## src/rtl/seq_pkg.sv

```systemverilog
// Shared types and default pattern constants for the sequence scan controller.
package seq_pkg;

    typedef enum logic [1:0] {
        IDLE,
        SHIFT,
        DONE
    } state_t;

    localparam int                       DEF_PAT_LEN = 4;
    localparam logic [DEF_PAT_LEN-1:0]   DEF_PATTERN = 4'b1100;

endpackage

```

## src/rtl/seq_match_window.sv

```systemverilog
// Bit-serial pattern window: keeps the last PAT_LEN bits plus a saturating
// count of bits seen, and flags a match on the bit being shifted in now.
module seq_match_window
    import seq_pkg::*;
#(
    parameter int                 PAT_LEN = DEF_PAT_LEN,
    parameter logic [PAT_LEN-1:0] PATTERN = DEF_PATTERN
) (
    input  logic clk,
    input  logic rst_n,
    input  logic clr,
    input  logic bit_en,
    input  logic bit_in,
    output logic match
);

    localparam int SEEN_W = $clog2(PAT_LEN + 1);

    logic [PAT_LEN-1:0] win;
    logic [SEEN_W-1:0]  seen;
    logic [PAT_LEN:0]   win_ext;
    logic [PAT_LEN-1:0] win_nxt;
    logic               full_nxt;

    // The oldest bit falls off the top; the match looks at the window as it will be.
    assign win_ext  = {win, bit_in};
    assign win_nxt  = win_ext[PAT_LEN-1:0];
    assign full_nxt = (int'(seen) + 1) >= PAT_LEN;
    assign match    = bit_en && full_nxt && (win_nxt == PATTERN);

    always_ff @(posedge clk or negedge rst_n) begin
        if (!rst_n) begin
            // NOTE: sequential state uses non-blocking assignments so every flop samples pre-edge values.
            win  <= '0;
            seen <= '0;
        end else if (clr) begin
            win  <= '0;
            seen <= '0;
        end else if (bit_en) begin
            win <= win_nxt;
            if (seen != SEEN_W'(PAT_LEN))
                seen <= seen + SEEN_W'(1);
        end
    end

endmodule

```

## src/rtl/seq_scan_ctrl.sv

```systemverilog
// Frame controller: accepts words over valid/ready, serialises them MSB-first
// into the match window and counts matches per frame.
module seq_scan_ctrl
    import seq_pkg::*;
#(
    parameter int                 DATA_W  = 8,
    parameter int                 PAT_LEN = DEF_PAT_LEN,
    parameter logic [PAT_LEN-1:0] PATTERN = DEF_PATTERN,
    parameter int                 CNT_W   = 8
) (
    input  logic              clk,
    input  logic              rst_n,
    input  logic              in_valid,
    input  logic [DATA_W-1:0] in_data,
    input  logic              in_last,
    output logic              in_ready,
    output logic              det_pulse,
    output logic [CNT_W-1:0]  match_count,
    output logic              done,
    output logic              busy
);

    localparam int               BC_W    = (DATA_W > 1) ? $clog2(DATA_W) : 1;
    localparam logic [BC_W-1:0]  BC_LOAD = BC_W'(DATA_W - 1);
    localparam logic [CNT_W-1:0] CNT_MAX = '1;

    state_t            state, state_nxt;
    logic [DATA_W-1:0] sreg;
    logic [BC_W-1:0]   bit_cnt;
    logic              last_q;
    logic              new_frame;
    logic              shift_en;
    logic              accept;
    logic              clr_win;
    logic              match;

    always_comb begin
        // NOTE: every output of this block gets a default first, so no path can infer a latch.
        state_nxt = state;
        in_ready  = 1'b0;
        shift_en  = 1'b0;
        case (state)
            IDLE: begin
                in_ready = 1'b1;
                if (in_valid)
                    state_nxt = SHIFT;
            end
            SHIFT: begin
                shift_en = 1'b1;
                if (bit_cnt == '0) begin
                    if (last_q) begin
                        state_nxt = DONE;
                    end else begin
                        // Reloading on the final bit keeps a sustained rate of DATA_W cycles per word.
                        in_ready  = 1'b1;
                        state_nxt = in_valid ? SHIFT : IDLE;
                    end
                end
            end
            DONE:    state_nxt = IDLE;
            default: state_nxt = IDLE;
        endcase
    end

    assign accept  = in_valid && in_ready;
    assign clr_win = accept && new_frame;
    assign done    = (state == DONE);
    assign busy    = (state != IDLE);

    seq_match_window #(
        .PAT_LEN (PAT_LEN),
        .PATTERN (PATTERN)
    ) u_window (
        .clk    (clk),
        .rst_n  (rst_n),
        .clr    (clr_win),
        .bit_en (shift_en),
        .bit_in (sreg[DATA_W-1]),
        .match  (match)
    );

    always_ff @(posedge clk or negedge rst_n) begin
        if (!rst_n)
            state <= IDLE;
        else
            state <= state_nxt;
    end

    always_ff @(posedge clk or negedge rst_n) begin
        if (!rst_n) begin
            sreg        <= '0;
            bit_cnt     <= '0;
            last_q      <= 1'b0;
            new_frame   <= 1'b1;
            det_pulse   <= 1'b0;
            match_count <= '0;
        end else begin
            if (accept) begin
                sreg    <= in_data;
                bit_cnt <= BC_LOAD;
                last_q  <= in_last;
            end else if (shift_en) begin
                sreg    <= sreg << 1;
                bit_cnt <= bit_cnt - BC_W'(1);
            end

            if (done)
                new_frame <= 1'b1;
            else if (accept)
                new_frame <= 1'b0;

            det_pulse <= shift_en && match;

            // The count of a finished frame stays visible until the next frame's first word.
            if (clr_win)
                match_count <= '0;
            else if (shift_en && match && (match_count != CNT_MAX))
                match_count <= match_count + CNT_W'(1);
        end
    end

endmodule

```

## config.mk

```make
export PLATFORM = asap7
export DESIGN_NAME = seq_scan_ctrl
export DESIGN_NICKNAME = d
export VERILOG_FILES = /design/src/rtl/seq_pkg.sv /design/src/rtl/seq_match_window.sv /design/src/rtl/seq_scan_ctrl.sv
export SDC_FILE = /design/constraint.sdc
export NUM_CORES = 1
export LEC_CHECK = 0
export BUFFER_PORTS_ARGS = -buffer_cell BUFx2_ASAP7_75t_R
export CAP_MARGIN = 30
export CORE_ASPECT_RATIO = 2
export CORE_UTILIZATION = 40
export CORNER = WC
export CTS_CLUSTER_DIAMETER = 20
export CTS_CLUSTER_SIZE = 20
export DETAILED_ROUTE_END_ITERATION = 6
export PLACE_DENSITY_LB_ADDON = 0.1
export SKIP_CTS_REPAIR_TIMING = 1
export SLEW_MARGIN = 15
export SYNTH_ARGS = -nofsm -noshare
export SYNTH_HDL_FRONTEND = slang
export SYNTH_SLANG_ARGS = --single-unit
```

## constraint.sdc

```tcl
# times in ps, capacitances in fF
create_clock -name clk -period 620 [get_ports clk]
set_clock_uncertainty 15 [all_clocks]
set_input_delay 31 -clock clk [delete_from_list [all_inputs] [get_ports clk]]
set_output_delay 31 -clock clk [all_outputs]
set_load 1 [all_outputs]
```

==> summary.txt, run 1 <==
Status
  – Status: complete, no violations

STA
  – Final setup viols: 0
  – Final Hold Viols: 0
  – Crit share post-route: between 80% and 90%
  – Worst hold slack: 9.90 ps
  – Relative slew margins: ~28%
  – Worst Max-Slew Pin Slew: 229 ps
  – Setup TNS: 0 ps
  – Fin crit period: approximately 500 ps
  – RSZ-0062 raised after global routing: false
  – F_max: around 2000 MHz
  – Final Max Tran Viols: 0

Setup path
  – Crit Reg-Reg Endpoint: match_count[4]
  – Levels on crit path: 4
  – WS Path Type: reg2reg
  – CP arrival: 539 ps
  – Crit-path slowest cell: DFFASRHQNx1
  – Reg2reg path depth: 4
  – CP max FO: 17
  – CP Buf/Inv Count: 1
  – Crit path largest cell delay: between 100 and 150 ps
  – R2R setup slack: 121 ps
  – CP required: ~660 ps
  – Crit-path leading delay family: flip-flops
  – Critical path startpoint category: register
  – Critical path capture point type: register
  – R2R Path Start: state[0]
  – CP cell instances: INVx2, NAND2x1, OA31x2, OA21x2

Cells and area
  – Nets: around 250
  – Final cell count without fillers: between 300 and 400
  – Share of cells above drive strength 1: between 30% and 40%
  – Diode count: 0
  – Area growth, synth to finish: 26.5%

Route
  – Detailed-route DRC error count: 0
  – ANT nets after route: 0
  – Drt total wl: 485 µm
  – Wire length on M3: between 200 and 300 µm
  – 1st-pass router iterations: 2
  – WL M2: between 150 and 200 µm
  – Vias: approximately 1,800
  – Vias/cell: 5.60
  – Wire per inst: 1.53 µm
  – Wire length on M4: ~30 µm
  – 1st-iter DRT viols: 41

Min path
  – HP Class: in2async

Clock tree
  – Clock latency at the later pin of the worst-skew pair: 79 ps
  – Num CTS Buffers: 5
  – H-tree depth: 2
  – CTS tree: built
  – CTS Root Cell: BUFx4
  – Maximum clock path buffer count: 2
  – Clock Sinks: 30
  – Reg clk slew, reported paths: ~31 ps

Floorplan
  – Initial core utilization: between 40% and 50%
  – Rows: 41
  – Placeable Area: approximately 62 µm²
  – I/O pin total: 24
  – Die ar.: about 100 µm²
  – Chip height: 13.2 µm
  – Chip Width: between 7 and 8 µm

Placement
  – IO buf count: 23
  – DPL Wire Length: between 300 and 400 µm
  – GP Congestion: 0.499
  – Placed Instances: about 290

Power
  – P per Cell Area: 7640 nW/µm²
  – Tot Pwr: ~0.00024 W
  – Leakage: approximately 280 nW
  – VDD IR max: 3.69 mV

GRT
  – Largest net degree at the start of global routing: 31
  – GRT Total Usage: 6.13%
  – First-pass GRT wire length: between 700 and 800 µm
  – Gr ovfl total: 0
  – Vias in the first global route: roughly 1,700

Logic synthesis
  – Ys flop type: DFFASRHQNx1
  – Sequential area share after synthesis: approximately 45%
  – Asr flop ratio synth: between 90% and 100%
  – Yosys top cell area share: between 40% and 50%
  – FF+latch count, synth: 30
  – Mapped Avg Cell Area: ~0.15 µm²
  – Top cells by area, synth: DFFASRHQNx1 (45%), AND3x1 (5.2%), AOI211x1 (4.9%), AO21x1 (3.8%), BUFx2 (3.8%)
  – Ys Warns: 1
  – Cell count after synthesis: ~170
  – Library cells used by synthesis: 30
  – Post-Syn Area: roughly 25 µm²
  – Cell taking the most area after synthesis: DFFASRHQNx1

Run
  – Maxcap violations: 0
-- cells by family after synthesis --
family,after synthesis,synth area share [%]
compound gates,44,22.6
xor+xnor,4,2.55
buf+inv,35,8.63
flops,30,45.2
other cells,1,0.174
simple gates,54,20.9
-- routing by layer --
metal,up-vias,track usage [%],share of wire [%]
M1,693,-,-
M2,989,11.0,32
M3,73,13.9,58
M4,20,2.05,6.2
M5,0,2.72,3.5
M6,0,0,0
M7,-,0,0
-- through the flow --
step,instance area (µm²),worst slack [ps],utilization (%)
4_1_cts,30.3,123,49.1
3_3_place_gp,29.3,133,47.6
3_5_place_dp,29.3,123,47.6
6_report,31.9,121,51.7
5_1_grt,31.9,103,51.7
2_1_floorplan,26.4,171,-
-- cells in the mapped netlist, types with 3 or more instances --
library cell  instances
OR5x1                 3
AO31x2                3
AO21x1               11
OA21x2                8
AOI211x1              7
OA211x2               7
NOR2x1                5
AND5x1                4
OR3x1                 4
XNOR2x2               3
BUFx2                13
OAI21x1               4
NAND2x1               4
AND3x1               15
AND2x2                5
DFFASRHQNx1          30
INVx1                18
OR2x2                 3
OR4x1                 6
-- worst reg2reg max path, delay by kind of cell, from the launching register on --
kind | cells | stage delay [ps]
AOI/OAI and AO/OA | 2 | 124
buffers and inverters | 1 | 67
DFF | 1 | 138
and+or+nand+nor | 1 | 130
-- how the worst max path moves through the flow --
stage                           startpoint              to  slack (ps)
after floorplan           u_window.seen[0]  match_count[6]         171
after global placement            state[0]  match_count[4]         133
after detailed placement          state[0]  match_count[4]         123
after CTS                         state[0]  match_count[4]         123
after global routing              state[0]  match_count[4]         103
final                             state[0]  match_count[4]         121
-- final cells by class --
cell class / instances / area (µm²)
timing repair buffer: 47 / 3.43
multi-input combinational: 102 / 11.6
tie: 30 / 1.31
clock buffer: 7 / 0.919
tap: 82 / 2.39
inverter: 19 / 0.846
sequential: 30 / 11.4
fill: 349 / 29.7
-- layout by cell type (no fill, tap or decap), types with 5 or more instances in the layout --
cell type     n
TIEHIx1      30
AND3x1       15
BUFx4         5
AOI211x1      7
NOR2x1        5
BUFx2        47
AND2x2        5
INVx1        18
OR4x1         6
DFFASRHQNx1  30
OA211x2       7
AO21x1       11
OA21x2        8
-- sequential cells by signal, summed over array words and instances, names as in the netlist, 2 cells and up --
signal and flops:
match_count 8, sreg 8, bit_cnt 3, u_window.seen 3, u_window.win 3, state 2
-- where the power goes --
part | internal [W] | switching (W) | total [W]
Combinational | 0.0000637 | 0.0000530 | 0.000117
Sequential | 0.0000695 | 0.0000201 | 0.0000897
Clock | 0.0000219 | 0.0000149 | 0.0000368
Total | 0.000155 | 0.0000881 | 0.000243
(Power assumes the default switching activity.)
==> run 2: changes to the inputs <==
- clock period: 620 -> 440 ps (I/O delays scaled with it)
==> summary.txt, run 2 (same netlist as run 1, synthesis figures left out) <==
GRT
  – M2 Track Usage GR: a little over a tenth
  – Gr ovfl total: 0
  – GRT Total Usage: about 6.5%
  – Vias in the first global route: 1,767
  – Largest net degree at the start of global routing: 31
  – First-pass GRT wire length: just over 800 µm
  – Grt peak-use layer: M3
  – M4 Use GR: 2.09%
  – M3 Track Usage GR: between 10% and 20%

Setup path
  – Critical path capture point type: register
  – CP max FO: 6
  – CP required: about 470 ps
  – CP Buf/Inv Count: 1
  – Critical path startpoint category: register
  – Crit-path leading delay family: flip-flops
  – CP cell instances: OA21x2, OR5x1, BUFx2, OA31x2, AOI211x1
  – Crit path largest cell delay: about 110 ps
  – Crit-path slowest cell: DFFASRHQNx1
  – CP arrival: 440 ps
  – WS Path Type: reg2reg

STA
  – Fin crit period: between 400 and 500 ps
  – F_max: approximately 2400 MHz
  – Crit share post-route: 92.8%
  – Worst hold slack: approximately 11 ps
  – Final Max Tran Viols: 0
  – RSZ-0062 raised after global routing: false
  – Final Hold Viols: 0
  – Setup TNS: 0 ps
  – Worst Max-Slew Pin Slew: between 200 and 250 ps
  – Final setup viols: 0
  – Relative slew margins: 37.2%

Clock tree
  – CTS tree: built
  – H-tree depth: 2
  – CTS Root Cell: BUFx4
  – Num CTS Buffers: 5
  – Reg clk slew, reported paths: 30 ps
  – Clock Sinks: 30
  – Maximum clock path buffer count: 2
  – Clock latency at the later pin of the worst-skew pair: 78 ps

Placement
  – IO buf count: 23
  – GP Congestion: ~0.5
  – DPL Wire Length: roughly 400 µm

Cells and area
  – Commonest non-fill, non-tap cells in the layout: BUFx2 (67), DFFASRHQNx1 (30), TIEHIx1 (30)
  – Nets: ~270
  – Share of cells above drive strength 1: 42.0%
  – Most common cell after layout, fill and taps aside: BUFx2
  – Top Registers: match_count x8, sreg x8
  – Diode count: 0
  – Area growth, synth to finish: 31.4%

Power
  – Leakage: between 200 and 300 nW
  – Share of power burned in registers: between 30% and 40%
  – Pint: 0.000217 W
  – Gate power share: between 50% and 60%
  – Sw Ratio: 36.9%
  – VDD IR max: between 4 and 5 mV
  – Net switching power: around 0.00013 W
  – Clock share of power: a little under an eighth
  – P per Cell Area: 10,400 nW/µm²

Run
  – Maxcap violations: 0

Route
  – ANT nets after route: 0
  – Detailed-route DRC error count: 0
  – Vias: about 1,900
  – 1st-iter DRT viols: 28
  – Vias/cell: between 5 and 6
  – Wire per inst: ~1.6 µm
  – 1st-pass router iterations: 2
  – Drt total wl: around 530 µm

Floorplan
  – Chip height: approximately 13 µm
  – Initial core utilization: roughly 41%
  – Die ar.: just over 100 µm²
  – Rows: between 40 and 50
  – Placeable Area: 61.6 µm²
  – I/O pin total: 24
  – Chip Width: around 7.6 µm

Status
  – Status: complete, no violations

Min path
  – HP Class: in2reg
[run 2: cell count changes in the layout (fill, tap and decap cells not counted), sizes merged]
cell  before  now
BUF       54   74
[run 2: worst min-delay path: cells and delay by family]
kind / cells / cell delay (ps)
buffers and inverters: 3 / 75
AO/OA/AOI/OAI: 1 / 30
[run 2: power by group through the flow]
stage	logic, W	registers (W)	clock network (W)
after floorplan	0.000154	0.000120	0
after global placement	0.000181	0.000120	0
after CTS	0.000184	0.000120	0.0000407
after global routing	0.000196	0.000121	0.0000428
after detailed placement	0.000183	0.000121	0
final	0.000186	0.000119	0.0000398
[run 2: per-layer routing]
layer / part of all wire [%] / wire [µm]
M4: 4.5 / 24
M7: 0 / 0
M5: 3.0 / 16
M2: 33 / 175
M6: 0 / 0
M3: 59 / 315
[run 2: per-stage QoR]
step / instances / setup slack (ps) / util (%) / instance area (µm²) / total power (W)
floorplan: 197 / -5.72 / - / 26.4 / 0.000275
global placement: 305 / 45.9 / 49.7 / 30.6 / 0.000301
detailed placement: 305 / 37.9 / 49.7 / 30.6 / 0.000304
CTS: 312 / 33.9 / 50.8 / 31.3 / 0.000345
global route: 337 / 22.8 / 53.7 / 33.1 / 0.000360
finish: 337 / 31.6 / 53.7 / 33.1 / 0.000345
[run 2: area by class of cell]
type                            instances  area [µm²]
Inverter                               19       0.846
Tap cell                               82        2.39
Multi-Input combinational cell        102        11.6
Clock buffer                            7       0.656
Tie cell                               30        1.31
Timing Repair Buffer                   67        4.91
Sequential cell                        30        11.4
Fill cell                             346        28.5
[run 2: path summary, 6_finish.rpt]
path                                        from              to  slack [ps]  cells after the start
worst min register to register         new_frame       new_frame          71                      1
worst max-delay path            u_window.seen[0]  match_count[0]          32                      5
max in group asynchronous                  rst_n       det_pulse         279                      6
worst max register to register  u_window.seen[0]  match_count[0]          32                      5
min in group asynchronous                  rst_n       new_frame          25                      6
worst min-delay path                  in_data[6]         sreg[6]          11                      4
==> run 3: changes to the inputs <==
- clock period: 440 -> 480 ps (I/O delays scaled with it)
==> summary.txt, run 3 (same netlist as run 1, synthesis figures left out) <==
Status
  – Status: complete, no violations

Clock tree
  – Maximum clock path buffer count: 2
  – CTS tree: built
  – CTS Root Cell: BUFx4
  – Num CTS Buffers: 5
  – H-tree depth: 2
  – Clock Sinks: 30
  – Clock latency at the later pin of the worst-skew pair: between 70 and 80 ps
  – Reg clk slew, reported paths: 28 ps

Route
  – WL M2: about 160 µm
  – 1st-iter DRT viols: 70
  – 1st-pass router iterations: 3
  – Wire per inst: roughly 1.6 µm
  – Vias/cell: approximately 5.5
  – Vias: between 1,500 and 2,000
  – Drt total wl: 525 µm
  – Detailed-route DRC error count: 0
  – Wire length on M4: approximately 24 µm
  – Wire length on M3: roughly 320 µm
  – ANT nets after route: 0

Setup path
  – Worst Setup SP: u_window.seen[2]
  – Critical path capture point type: register
  – Crit-path leading delay family: simple AND/OR/NAND/NOR gates
  – WS Path Type: reg2reg
  – Crit path largest cell delay: between 100 and 150 ps
  – R2R Path Start: u_window.seen[2]
  – CP cell instances: OA21x2, OR5x1, OR5x1, OA211x2
  – Crit-path slowest cell: DFFASRHQNx1
  – Most frequent CP cell: OR5x1
  – CP Buf/Inv Count: 0
  – CP required: about 540 ps
  – CP max FO: 8
  – Critical path startpoint category: register
  – CP arrival: 478 ps

GRT
  – First-pass GRT wire length: 817 µm
  – Gr ovfl total: 0
  – GRT Total Usage: 6.45%
  – Largest net degree at the start of global routing: 31
  – Vias in the first global route: 1,690

Floorplan
  – Placeable Area: around 62 µm²
  – Initial core utilization: 40.9%
  – Chip height: 13.2 µm
  – Die ar.: around 100 µm²
  – I/O pin total: 24
  – Rows: just over 40
  – Chip Width: ~7.6 µm

Placement
  – GP Congestion: about 0.5
  – IO buf count: 23
  – Placed instance area: 29.7 µm²
  – DPL Wire Length: 380 µm

Cells and area
  – Most common cell after layout, fill and taps aside: BUFx2
  – Final core occ: a little over 50%
  – Area growth, synth to finish: 27.0%
  – Share of cells above drive strength 1: about two fifths
  – Nets: around 250
  – Post-route design area: between 30 and 40 µm²
  – # fillers: approximately 350
  – Top Registers: match_count x8, sreg x8
  – Commonest non-fill, non-tap cells in the layout: BUFx2 (52), DFFASRHQNx1 (30), TIEHIx1 (30)
  – Diode count: 0

Min path
  – HP Class: in2reg
  – Hold_sp: in_valid

STA
  – Fin crit period: about 420 ps
  – F_max: between 2000 and 2500 MHz
  – Crit share post-route: between 80% and 90%
  – Setup TNS: 0 ps
  – Worst Max-Slew Pin Slew: 138 ps
  – Final setup viols: 0
  – Final Hold Viols: 0
  – Relative slew margins: ~57%
  – Final Max Tran Viols: 0
  – RSZ-0062 raised after global routing: false

Power
  – P per Cell Area: roughly 9600 nW/µm²
  – Clock share of power: 11.7%
  – Share of power burned in registers: between 30% and 40%
  – Net switching power: 0.000115 W
  – Sw Ratio: 37.2%
  – Gate power share: 52.1%
  – Tot Pwr: between 0.0003 and 0.0004 W
  – Leakage: 279 nW
  – VDD IR max: ~4.2 mV
  – Pint: between 0.00015 and 0.0002 W

Run
  – Maxcap violations: 0
## run 3: path summary, 6_finish.rpt
path	endpoint	slack, ps	cells past startpoint
worst min-delay path	new_frame	10	4
worst max-delay path	match_count[6]	57	4
worst min register to register	new_frame	69	1
worst max register to register	match_count[6]	57	4
max in group asynchronous	u_window.win[1]	313	5
min in group asynchronous	match_count[0]	13	4
## run 3: through the flow
step           hold WS (ps)  std cells  setup WS [ps]
6_report               9.69        322           57.1
5_1_grt                7.52        322           51.8
4_1_cts               -42.5        299           56.9
3_5_place_dp           46.0        292           60.5
3_3_place_gp           45.3        292           64.1
2_1_floorplan         -33.8        197           31.0
## run 3: tightest hold or removal path, stage by stage
cell and delay, ps:
BUFx2 19, BUFx2 24, OA211x2 40, OAI22x1 16
## run 3: layout make-up
type                       count  area (µm²)  share of cell area [%]
multi-input combinational    102        11.6                    36.2
sequential                    30        11.4                    35.6
timing repair buffer          52        3.82                    11.9
tap                           82        2.39                    7.47
tie                           30        1.31                    4.10
inverter                      19       0.846                    2.64
clock buffer                   7       0.656                    2.05
## run 3: power by group through the flow
stage          Combinational (W)  Clock (W)  Sequential (W)
3_5_place_dp            0.000158          0        0.000113
6_report                0.000161  0.0000360        0.000111
2_1_floorplan           0.000141          0        0.000110
5_1_grt                 0.000169  0.0000389        0.000113
4_1_cts                 0.000159  0.0000371        0.000112
3_3_place_gp            0.000158          0        0.000113
## run 3: routing by layer
metal | share of wire [%] | vias to the layer above | track usage [%]
M7 | 0 | - | 0
M6 | 0 | 0 | 0
M4 | 4.6 | 18 | 2.09
M5 | 3.0 | 0 | 2.56
M1 | - | 703 | -
M2 | 31 | 984 | 10.9
M3 | 61 | 66 | 15.5
